## config.mk

```make
export PLATFORM = ihp-sg13g2
export DESIGN_NAME = fetch_sequencer
export DESIGN_NICKNAME = d
export VERILOG_FILES = /design/src/rtl/fetch_pkg.sv /design/src/rtl/fetch_perf_counter.sv /design/src/rtl/fetch_sequencer.sv
export SDC_FILE = /design/constraint.sdc
export NUM_CORES = 1
export LEC_CHECK = 0
export ABC_AREA = 1
export BUFFER_PORTS_ARGS = -buffer_cell sg13g2_buf_2
export CORE_UTILIZATION = 40
export CTS_CLUSTER_SIZE = 5
export DETAILED_ROUTE_END_ITERATION = 8
export HOLD_SLACK_MARGIN = 0.08
export PLACE_DENSITY_LB_ADDON = 0.08
export REMOVE_ABC_BUFFERS = 1
export SYNTH_ARGS = -nofsm -noshare
export SYNTH_HDL_FRONTEND = slang
export SYNTH_SLANG_ARGS = --single-unit
```

## constraint.sdc

```tcl
create_clock -name clk -period 7.34 [get_ports clk]
set_input_delay 2.202 -clock clk [delete_from_list [all_inputs] [get_ports clk]]
set_output_delay 2.202 -clock clk [all_outputs]
set_load 0.1 [all_outputs]
```

## src/rtl/fetch_pkg.sv

```systemverilog
// Shared types and constants for the instruction fetch sequencer.
package fetch_pkg;

    localparam int XLEN = 32;
    localparam logic [XLEN-1:0] PC_STEP = 32'd4;

    typedef enum logic [1:0] {
        IDLE  = 2'd0,
        FETCH = 2'd1,
        ERROR = 2'd2
    } fetch_state_t;

endpackage

```

## src/rtl/fetch_perf_counter.sv

```systemverilog
// Free-running 32-bit event counter that wraps at 2^32.
module fetch_perf_counter
    import fetch_pkg::*;
(
    input  logic            clk,
    input  logic            rst,
    input  logic            inc,
    output logic [XLEN-1:0] count
);

    always_ff @(posedge clk or posedge rst) begin
        if (rst) begin
            count <= '0;
        end else if (inc) begin
            count <= count + XLEN'(1);
        end
    end

endmodule

```

## src/rtl/fetch_sequencer.sv

```systemverilog
// Front-end fetch sequencer: addresses a 1-cycle synchronous instruction memory and
// hands the returned word to decode. fetch_valid/fetch_ready: a word transfers on any edge where both are high.
module fetch_sequencer
    import fetch_pkg::*;
#(
    parameter logic [XLEN-1:0] RESET_PC = 32'h0000_0000
) (
    input  logic            clk,
    input  logic            rst,
    input  logic            start,
    input  logic            halt,
    input  logic            redirect_valid,
    input  logic [XLEN-1:0] redirect_pc,
    output logic [XLEN-1:0] current_pc,
    input  logic [XLEN-1:0] instruction,
    output logic            fetch_valid,
    input  logic            fetch_ready,
    output logic [XLEN-1:0] fetch_instr,
    output logic [XLEN-1:0] fetch_pc,
    output logic            misalign_err,
    output logic [XLEN-1:0] fetch_count,
    output logic [XLEN-1:0] stall_count,
    output logic [1:0]      state_dbg
);

    fetch_state_t    state;
    fetch_state_t    state_next;
    logic [XLEN-1:0] pc_q;
    logic [XLEN-1:0] addr_next;
    logic            valid_q;
    logic            valid_next;
    logic            err_set;
    logic            in_fetch;

    // pc_q always tracks the address the memory sampled, so instruction == imem[pc_q].
    always_comb begin
        state_next = state;
        addr_next  = pc_q;
        valid_next = 1'b0;
        err_set    = 1'b0;
        case (state)
            IDLE: begin
                if (start) begin
                    state_next = FETCH;
                    valid_next = 1'b1;
                end
            end
            FETCH: begin
                valid_next = 1'b1;
                if (halt) begin
                    state_next = IDLE;
                    valid_next = 1'b0;
                end else if (redirect_valid) begin
                    if (redirect_pc[1:0] == 2'b00) begin
                        addr_next = redirect_pc;
                    end else begin
                        state_next = ERROR;
                        valid_next = 1'b0;
                        err_set    = 1'b1;
                    end
                end else if (fetch_ready) begin
                    addr_next = pc_q + PC_STEP;
                end
            end
            default: begin
                state_next = state;
            end
        endcase
    end

    always_ff @(posedge clk or posedge rst) begin
        if (rst) begin
            state        <= IDLE;
            pc_q         <= RESET_PC;
            valid_q      <= 1'b0;
            misalign_err <= 1'b0;
        end else begin
            state   <= state_next;
            pc_q    <= addr_next;
            valid_q <= valid_next;
            if (err_set) begin
                misalign_err <= 1'b1;
            end
        end
    end

    assign current_pc  = addr_next;
    assign fetch_pc    = pc_q;
    assign fetch_valid = valid_q;
    assign fetch_instr = instruction;
    assign state_dbg   = state;
    assign in_fetch    = (state == FETCH) && valid_q;

    fetch_perf_counter u_fetch_counter (
        .clk   (clk),
        .rst   (rst),
        .inc   (in_fetch && fetch_ready),
        .count (fetch_count)
    );

    fetch_perf_counter u_stall_counter (
        .clk   (clk),
        .rst   (rst),
        .inc   (in_fetch && !fetch_ready),
        .count (stall_count)
    );

endmodule
```

==> run summary, run 1 <==
Syn-to-layout area delta: 23.42%
CTS Hold Bufs: 0
Mapped Area: 9380 um2
First-pass GRT wire length: 33130 um
Netlist cell types: 32
# H-tree levels: 4
Mapped Cells: 587
Die extent in y: 188.1 um
Die width: 188.1 um
Most frequent cells in the layout: buf_2, dfrbpq_1, inv_1
Post-route ant nets: 0
Vias in the first global route: 4814
Maximum VDD drop: 1.946 mV
Critical path launch point type: primary input
Ant diodes: 0
Row count: 40
Setup violators final: 0
Gr usage total: 0.08181
Commonest non-fill, non-tap cell in the layout: buf_2
WL final: 21610 um
Rel. slew slack: 0.8645
Core area: 23080 um2
Worst EP required: 5.14 ns
DR DRC count: 0
Leak: 781.0 nW
Failing checks: max-fanout violations
Die area: 35390 um2
Synth Register Bits: 100
Share of layout cells above drive strength 1: 0.2934
Clk Latency, worst-skew pair: 0.30 ns
Slew at the pin with the worst max-slew slack: 0.3398 ns
1st-iter DRT viols: 182
Avg Inst Size Synth: 15.98 um2
Clk slew on worst S/H paths: 0.03 ns
Drt wl/cell: 28.18 um
Reg-to-reg slack, setup: 5.61 ns
Crit end category: output port
Max Clk Rate: 0.1683 GHz
Max Transition Viols Final: 0
DR vias: 4417
Layout Utilization: 0.5017
Post-CTS sizing: 0
Drt via density: 5.759
Yosys warnings: 1
Routability Congestion: 0.5694
Skew final: 0.01062 ns
Fin. Hold Viols: 0
Pwr/cell area: 117.1 nW/um2
Tmin final: 5.943 ns
Worst EP arrival: 3.74 ns
Crit path max fanout: 6
Tap cells: 0
TritonCTS clock tree: built
PortBufs: 169
Clock Path Buffers: 2
RSZ-0062 raised after global routing: no
Max-fanout violation count: 1
Initial Util: 0.4064
Largest net degree at the start of global routing: 17
Total CTS buffers: 17
GRT Residual Overflow: 0
First-pass DRT Iterations: 4
Fin crit share: 0.8097
TNS Setup: 0 ns
Tightest Hold Check Type: flip-flop to flip-flop
DPL Wire Length: 17390 um
# IOs: 234
Post-synthesis sequential area ratio: 0.5223
CTS Root Buffer Type: buf_8
MaxCap Viol Count: 0
Run status: complete, but fails checks
Initial antenna violation count: 0
Crit Path Class: primary input to output port
Clk sinks: 100
Nets: 827
Post-CTS setup buffer count: 0
synth_stat cells:
library cell	n	area share
inv_1	67	0.039
nand2_1	66	0.051
nor2b_1	16	0.015
and3_1	5	0.0068
nand3b_1	3	0.0041
dfrbpq_1	100	0.52
inv_4	2	0.0023
a21oi_2	2	0.0031
nor3_1	19	0.018
nor2b_2	2	0.0027
nor3_2	6	0.010
xor2_1	15	0.023
nor4_1	4	0.0046
nor4_2	2	0.0046
buf_2	3	0.0029
a22oi_1	14	0.016
a21oi_1	30	0.029
nand2b_1	5	0.0048
buf_4	2	0.0031
nand2_2	11	0.013
nand4_1	9	0.010
inv_2	4	0.0031
o21ai_1	14	0.014
nand2b_2	3	0.0046
buf_1	39	0.030
a21o_1	5	0.0068
and2_1	6	0.0058
a221oi_1	14	0.022
nand3_1	31	0.030
nor2_1	47	0.036
xnor2_1	34	0.053
nor2_2	7	0.0081
final cells by class:
class                      instances  area (um2)
sequential                       100        4899
fill                            1369       11500
clock inverter                    12       65.32
timing repair buffer             195        1722
inverter                          73       415.5
clock buffer                      17       749.3
multi-input combinational        370        3727
worst paths after layout:
kind                                                             from                               endpoint  depth (start not counted)
min in group asynchronous                                         rst   u_stall_counter.count[9]$_DFFE_PP0P_                          2
worst max-delay path                                      fetch_ready                         current_pc[30]                         12
worst max register to register               state_dbg[0]$_DFFE_PP0P_                 fetch_pc[12]$_DFF_PP0_                          9
max in group asynchronous                                         rst                  fetch_pc[6]$_DFF_PP0_                          6
worst min-delay path            u_fetch_counter.count[31]$_DFFE_PP0P_  u_fetch_counter.count[31]$_DFFE_PP0P_                          1
worst min register to register  u_fetch_counter.count[31]$_DFFE_PP0P_  u_fetch_counter.count[31]$_DFFE_PP0P_                          1
cell families after synthesis:
family,after synthesis,synth area share
simple gates,242,0.2312
flops,100,0.5223
xor+xnor,49,0.07583
buf+inv,117,0.08047
compound gates,79,0.09028
sequential cells by signal, summed over array words and instances, names as in the netlist:
| signal | count |
|---|---|
| fetch_pc | 32 |
| misalign_err | 1 |
| state_dbg | 2 |
| fetch_valid | 1 |
| u_stall_counter.count | 32 |
| u_fetch_counter.count | 32 |
report_power, final:
part | internal [mW] | switching, mW
combinational | 0.0233 | 0.0922
clock | 0.331 | 0.168
sequential | 0.732 | 0.00827
total | 1.09 | 0.268
routing by layer:
metal   routed length [um]  GRT usage  up-vias
Metal1                   -          -     2324
Metal3               10260     0.1389       42
Metal4                  68          0       22
Metal2               10960     0.1890     2029
Metal5                 324   0.003924        -
through the flow:
stage	std cells	setup slack (ns)	total power, mW	cell area [um2]	hold slack (ns)
after CTS	767	1.407	1.366	11580	0.2850
final	767	1.397	1.356	11580	0.2809
after global placement	738	1.430	0.8626	10760	0.2697
after detailed placement	738	1.406	0.8629	10760	0.2740
after global routing	767	1.248	1.389	11580	0.2940
after floorplan	543	1.047	0.8325	9041	0.5441
worst max-delay path, stage by stage:
cell and delay (ns):
buf_2 0.07, nand2_2 0.08, nor2_2 0.11, nand2_2 0.09, nor4_2 0.26, nand3_1 0.21
nor2_2 0.18, nand2_1 0.08, nand2_1 0.04, nand3_1 0.07, a21oi_1 0.10, buf_2 0.24
Note: power is estimated with default switching activity, not from simulation.
==> inputs of run 2 (changes only) <==
- ABC_AREA: 1 -> 0
- clock period: 7.34 -> 5.94 ns (I/O delays scaled with it)
==> run summary, run 2 <==
Run status: complete, but fails checks (unchanged)
Failing checks: max-fanout violations (unchanged)
Reg-to-reg slack, setup: 4.19 ns (was 5.61 ns)
Initial Util: 0.4121 (was 0.4064)
Tmin final: 5.092 ns
Mapped Area: 9660 um2 (was 9380 um2)
Die area: 36250 um2 (was 35390 um2)
Worst EP required: 4.16 ns (was 5.14 ns)
Logic pwr share: 0.279 (was 0.085)
Post-CTS setup buffer count: 0 (unchanged)
Ant diodes: 0 (unchanged)
DR vias: 4624 (was 4417)
Crit path max fanout: 8 (was 6)
Top routing layer in use: Metal5 (unchanged)
Post-synthesis sequential area ratio: 0.5072 (was 0.5223)
MaxCap Viol Count: 0 (unchanged)
DR DRC count: 0 (unchanged)
Core area: 23440 um2 (was 23080 um2)
Pwr/cell area: 199.1 nW/um2 (was 117.1 nW/um2)
Rel. slew slack: 0.7051 (was 0.8645)
Maximum VDD drop: 1.621 mV (was 1.946 mV)
Clk sinks: 100 (unchanged)
Metal3 wire len: 11340 um (was 10260 um)
Die extent in y: 190.4 um (was 188.1 um)
First-pass GRT wire length: 35960 um (was 33130 um)
CTS Root Buffer Type: buf_8 (unchanged)
Slew at the pin with the worst max-slew slack: 0.7395 ns (was 0.3398 ns)
CTS Hold Bufs: 0 (unchanged)
Drt via density: 6.291 (was 5.759)
WL Metal2: 11450 um (was 10960 um)
PortBufs: 169 (unchanged)
Switch Pwr: 0.7996 mW (was 0.2684 mW)
Tap cells: 0 (unchanged)
Netlist cell types: 33 (was 32)
Vias in the first global route: 4960 (was 4814)
Share of layout cells above drive strength 1: 0.2626 (was 0.2934)
Worst setup endpoint: current_pc[11] (was current_pc[30])
Max-fanout violation count: 1 (unchanged)
DPL Wire Length: 18960 um (was 17390 um)
Gr usage total: 0.08796 (was 0.08181)
Post-CTS sizing: 0 (unchanged)
TNS Setup: 0 ns (unchanged)
Clk Latency, worst-skew pair: 0.30 ns (about the same)
Nets: 795 (was 827)
Syn-to-layout area delta: 21.41% (was 23.42%)
Clock Path Buffers: 2 (unchanged)
Clk slew on worst S/H paths: 0.03 ns (about the same)
Avg Inst Size Synth: 17.22 um2 (was 15.98 um2)
# H-tree levels: 4 (unchanged)
Synth area leaders: dfrbpq_1, xnor2_1, buf_1 (was dfrbpq_1, xnor2_1, nand2_1)
Most frequent cells in the layout: buf_2, dfrbpq_1, xnor2_1 (was buf_2, dfrbpq_1, inv_1)
Critical path launch point type: primary input (unchanged)
GRT Residual Overflow: 0 (unchanged)
R2R depth: 5 (was 9)
Max Transition Viols Final: 0 (unchanged)
Reg-to-reg critical path endpoint: fetch_pc[30]$_DFF_PP0_ (was fetch_pc[12]$_DFF_PP0_)
Worst EP arrival: 3.31 ns (was 3.74 ns)
Die width: 190.4 um (was 188.1 um)
Max Clk Rate: 0.1964 GHz
Hold WS: 0.2759 ns (was 0.2809 ns)
Setup crit start: redirect_valid (was fetch_ready)
Row count: 40 (unchanged)
Sw frac: 0.3424 (was 0.1980)
Yosys warnings: 1 (unchanged)
Post-route ant nets: 0 (unchanged)
Count leader, synth: dfrbpq_1 (unchanged)
Commonest non-fill, non-tap cell in the layout: buf_2 (unchanged)
Tightest Hold Check Type: flip-flop to flip-flop (unchanged)
Skew final: 0.003655 ns (was 0.01062 ns)
Setup violators final: 0 (unchanged)
First-pass DRT Iterations: 4 (unchanged)
Yosys top cell area share: 0.5072 (was 0.5223)
TritonCTS clock tree: built (unchanged)
Crit end category: output port (unchanged)
Fin. Hold Viols: 0 (unchanged)
Routability Congestion: 0.5633 (was 0.5694)
P_int: 1.535 mW (was 1.086 mW)
Initial antenna violation count: 0 (unchanged)
Most common flop cell mapped by yosys: dfrbpq_1 (unchanged)
Mapped Cells: 561 (was 587)
Worst reg2reg path startpoint: fetch_pc[17]$_DFF_PP0_ (was state_dbg[0]$_DFFE_PP0P_)
Filler instances: 1370 (was 1369)
1st-iter DRT viols: 273 (was 182)
Clock share of power: 0.265 (was 0.369)
Total CTS buffers: 17 (unchanged)
# IOs: 234 (unchanged)
Leak: 798.7 nW (was 781.0 nW)
Cell taking the most area after synthesis: dfrbpq_1 (unchanged)
Sequential share of power: 0.457 (was 0.546)
Largest net degree at the start of global routing: 17 (unchanged)
Drt wl/cell: 32.28 um (was 28.18 um)
Synth Register Bits: 100 (unchanged)
RSZ-0062 raised after global routing: no (unchanged)
Metal4 wire length: 636 um (was 68 um)
Fin crit share: 0.8573
Commonest cells post-synth: dfrbpq_1, buf_1, xnor2_1 (was dfrbpq_1, inv_1, nand2_1)
WL final: 23720 um (was 21610 um)
Crit Path Class: primary input to output port (unchanged)
[run 2: cells by family (layout without fill, tap and decap cells)]
kind of cell | after synthesis | in the layout | share of synthesized area
XOR/XNOR | 64 | 64 | 0.09617
multiplexers | 6 | 6 | 0.01127
flip-flops | 100 | 100 | 0.5072
AND/OR/NAND/NOR | 231 | 231 | 0.2329
AO/OA/AOI/OAI | 73 | 73 | 0.08130
buffers and inverters | 87 | 261 | 0.07119
[run 2: cell type report]
class | count | area, um2 | area share
clock buffer | 17 | 749.3 | 0.06389
clock inverter | 12 | 65.32 | 0.005569
inverter | 27 | 147.0 | 0.01253
multi-input combinational | 374 | 4073 | 0.3473
sequential | 100 | 4899 | 0.4177
timing repair buffer | 205 | 1794 | 0.1530
[run 2: power groups by stage]
stage               Sequential, mW  Combinational [mW]  Clock [mW]
global placement              1.07               0.655           0
floorplan                     1.31               0.260           0
global route                  1.08               0.678       0.657
detailed placement            1.08               0.654           0
CTS                           1.07               0.655       0.628
finish                        1.07               0.651       0.618
[run 2: worst max-delay path, stage by stage]
cell and delay, ns:
buf_2 0.11, inv_1 0.12, nor4_1 0.62, a21oi_1 0.16
a221oi_1 0.25, buf_2 0.27
[run 2: worst min path at each step]
stage / slack (ns) / endpoint / cells past startpoint / start
CTS: 0.28 / u_fetch_counter.count[31]$_DFFE_PP0P_ / 1 / u_fetch_counter.count[31]$_DFFE_PP0P_
finish: 0.28 / u_fetch_counter.count[31]$_DFFE_PP0P_ / 1 / u_fetch_counter.count[31]$_DFFE_PP0P_
global placement: 0.27 / u_stall_counter.count[31]$_DFFE_PP0P_ / 1 / u_stall_counter.count[31]$_DFFE_PP0P_
global route: 0.29 / fetch_pc[0]$_DFF_PP0_ / 1 / fetch_pc[0]$_DFF_PP0_
detailed placement: 0.27 / u_fetch_counter.count[31]$_DFFE_PP0P_ / 1 / u_fetch_counter.count[31]$_DFFE_PP0P_
floorplan: 0.55 / u_fetch_counter.count[31]$_DFFE_PP0P_ / 1 / u_fetch_counter.count[31]$_DFFE_PP0P_
[run 2: stage by stage]
step	setup slack, ns	util	total power [mW]	instances	area (um2)
floorplan	0.4863	-	1.572	501	9119
global placement	0.9029	0.4656	1.728	706	10910
detailed placement	0.8398	0.4656	1.730	706	10910
CTS	0.8396	0.5003	2.350	735	11730
global route	0.6753	0.5003	2.410	735	11730
finish	0.8479	0.5003	2.335	735	11730
[run 2: metal layers]
layer / up-vias / global-route usage
Metal5: - / 0.003392
Metal4: 20 / 0.002458
Metal3: 96 / 0.1480
Metal2: 2145 / 0.2032
Metal1: 2363 / -
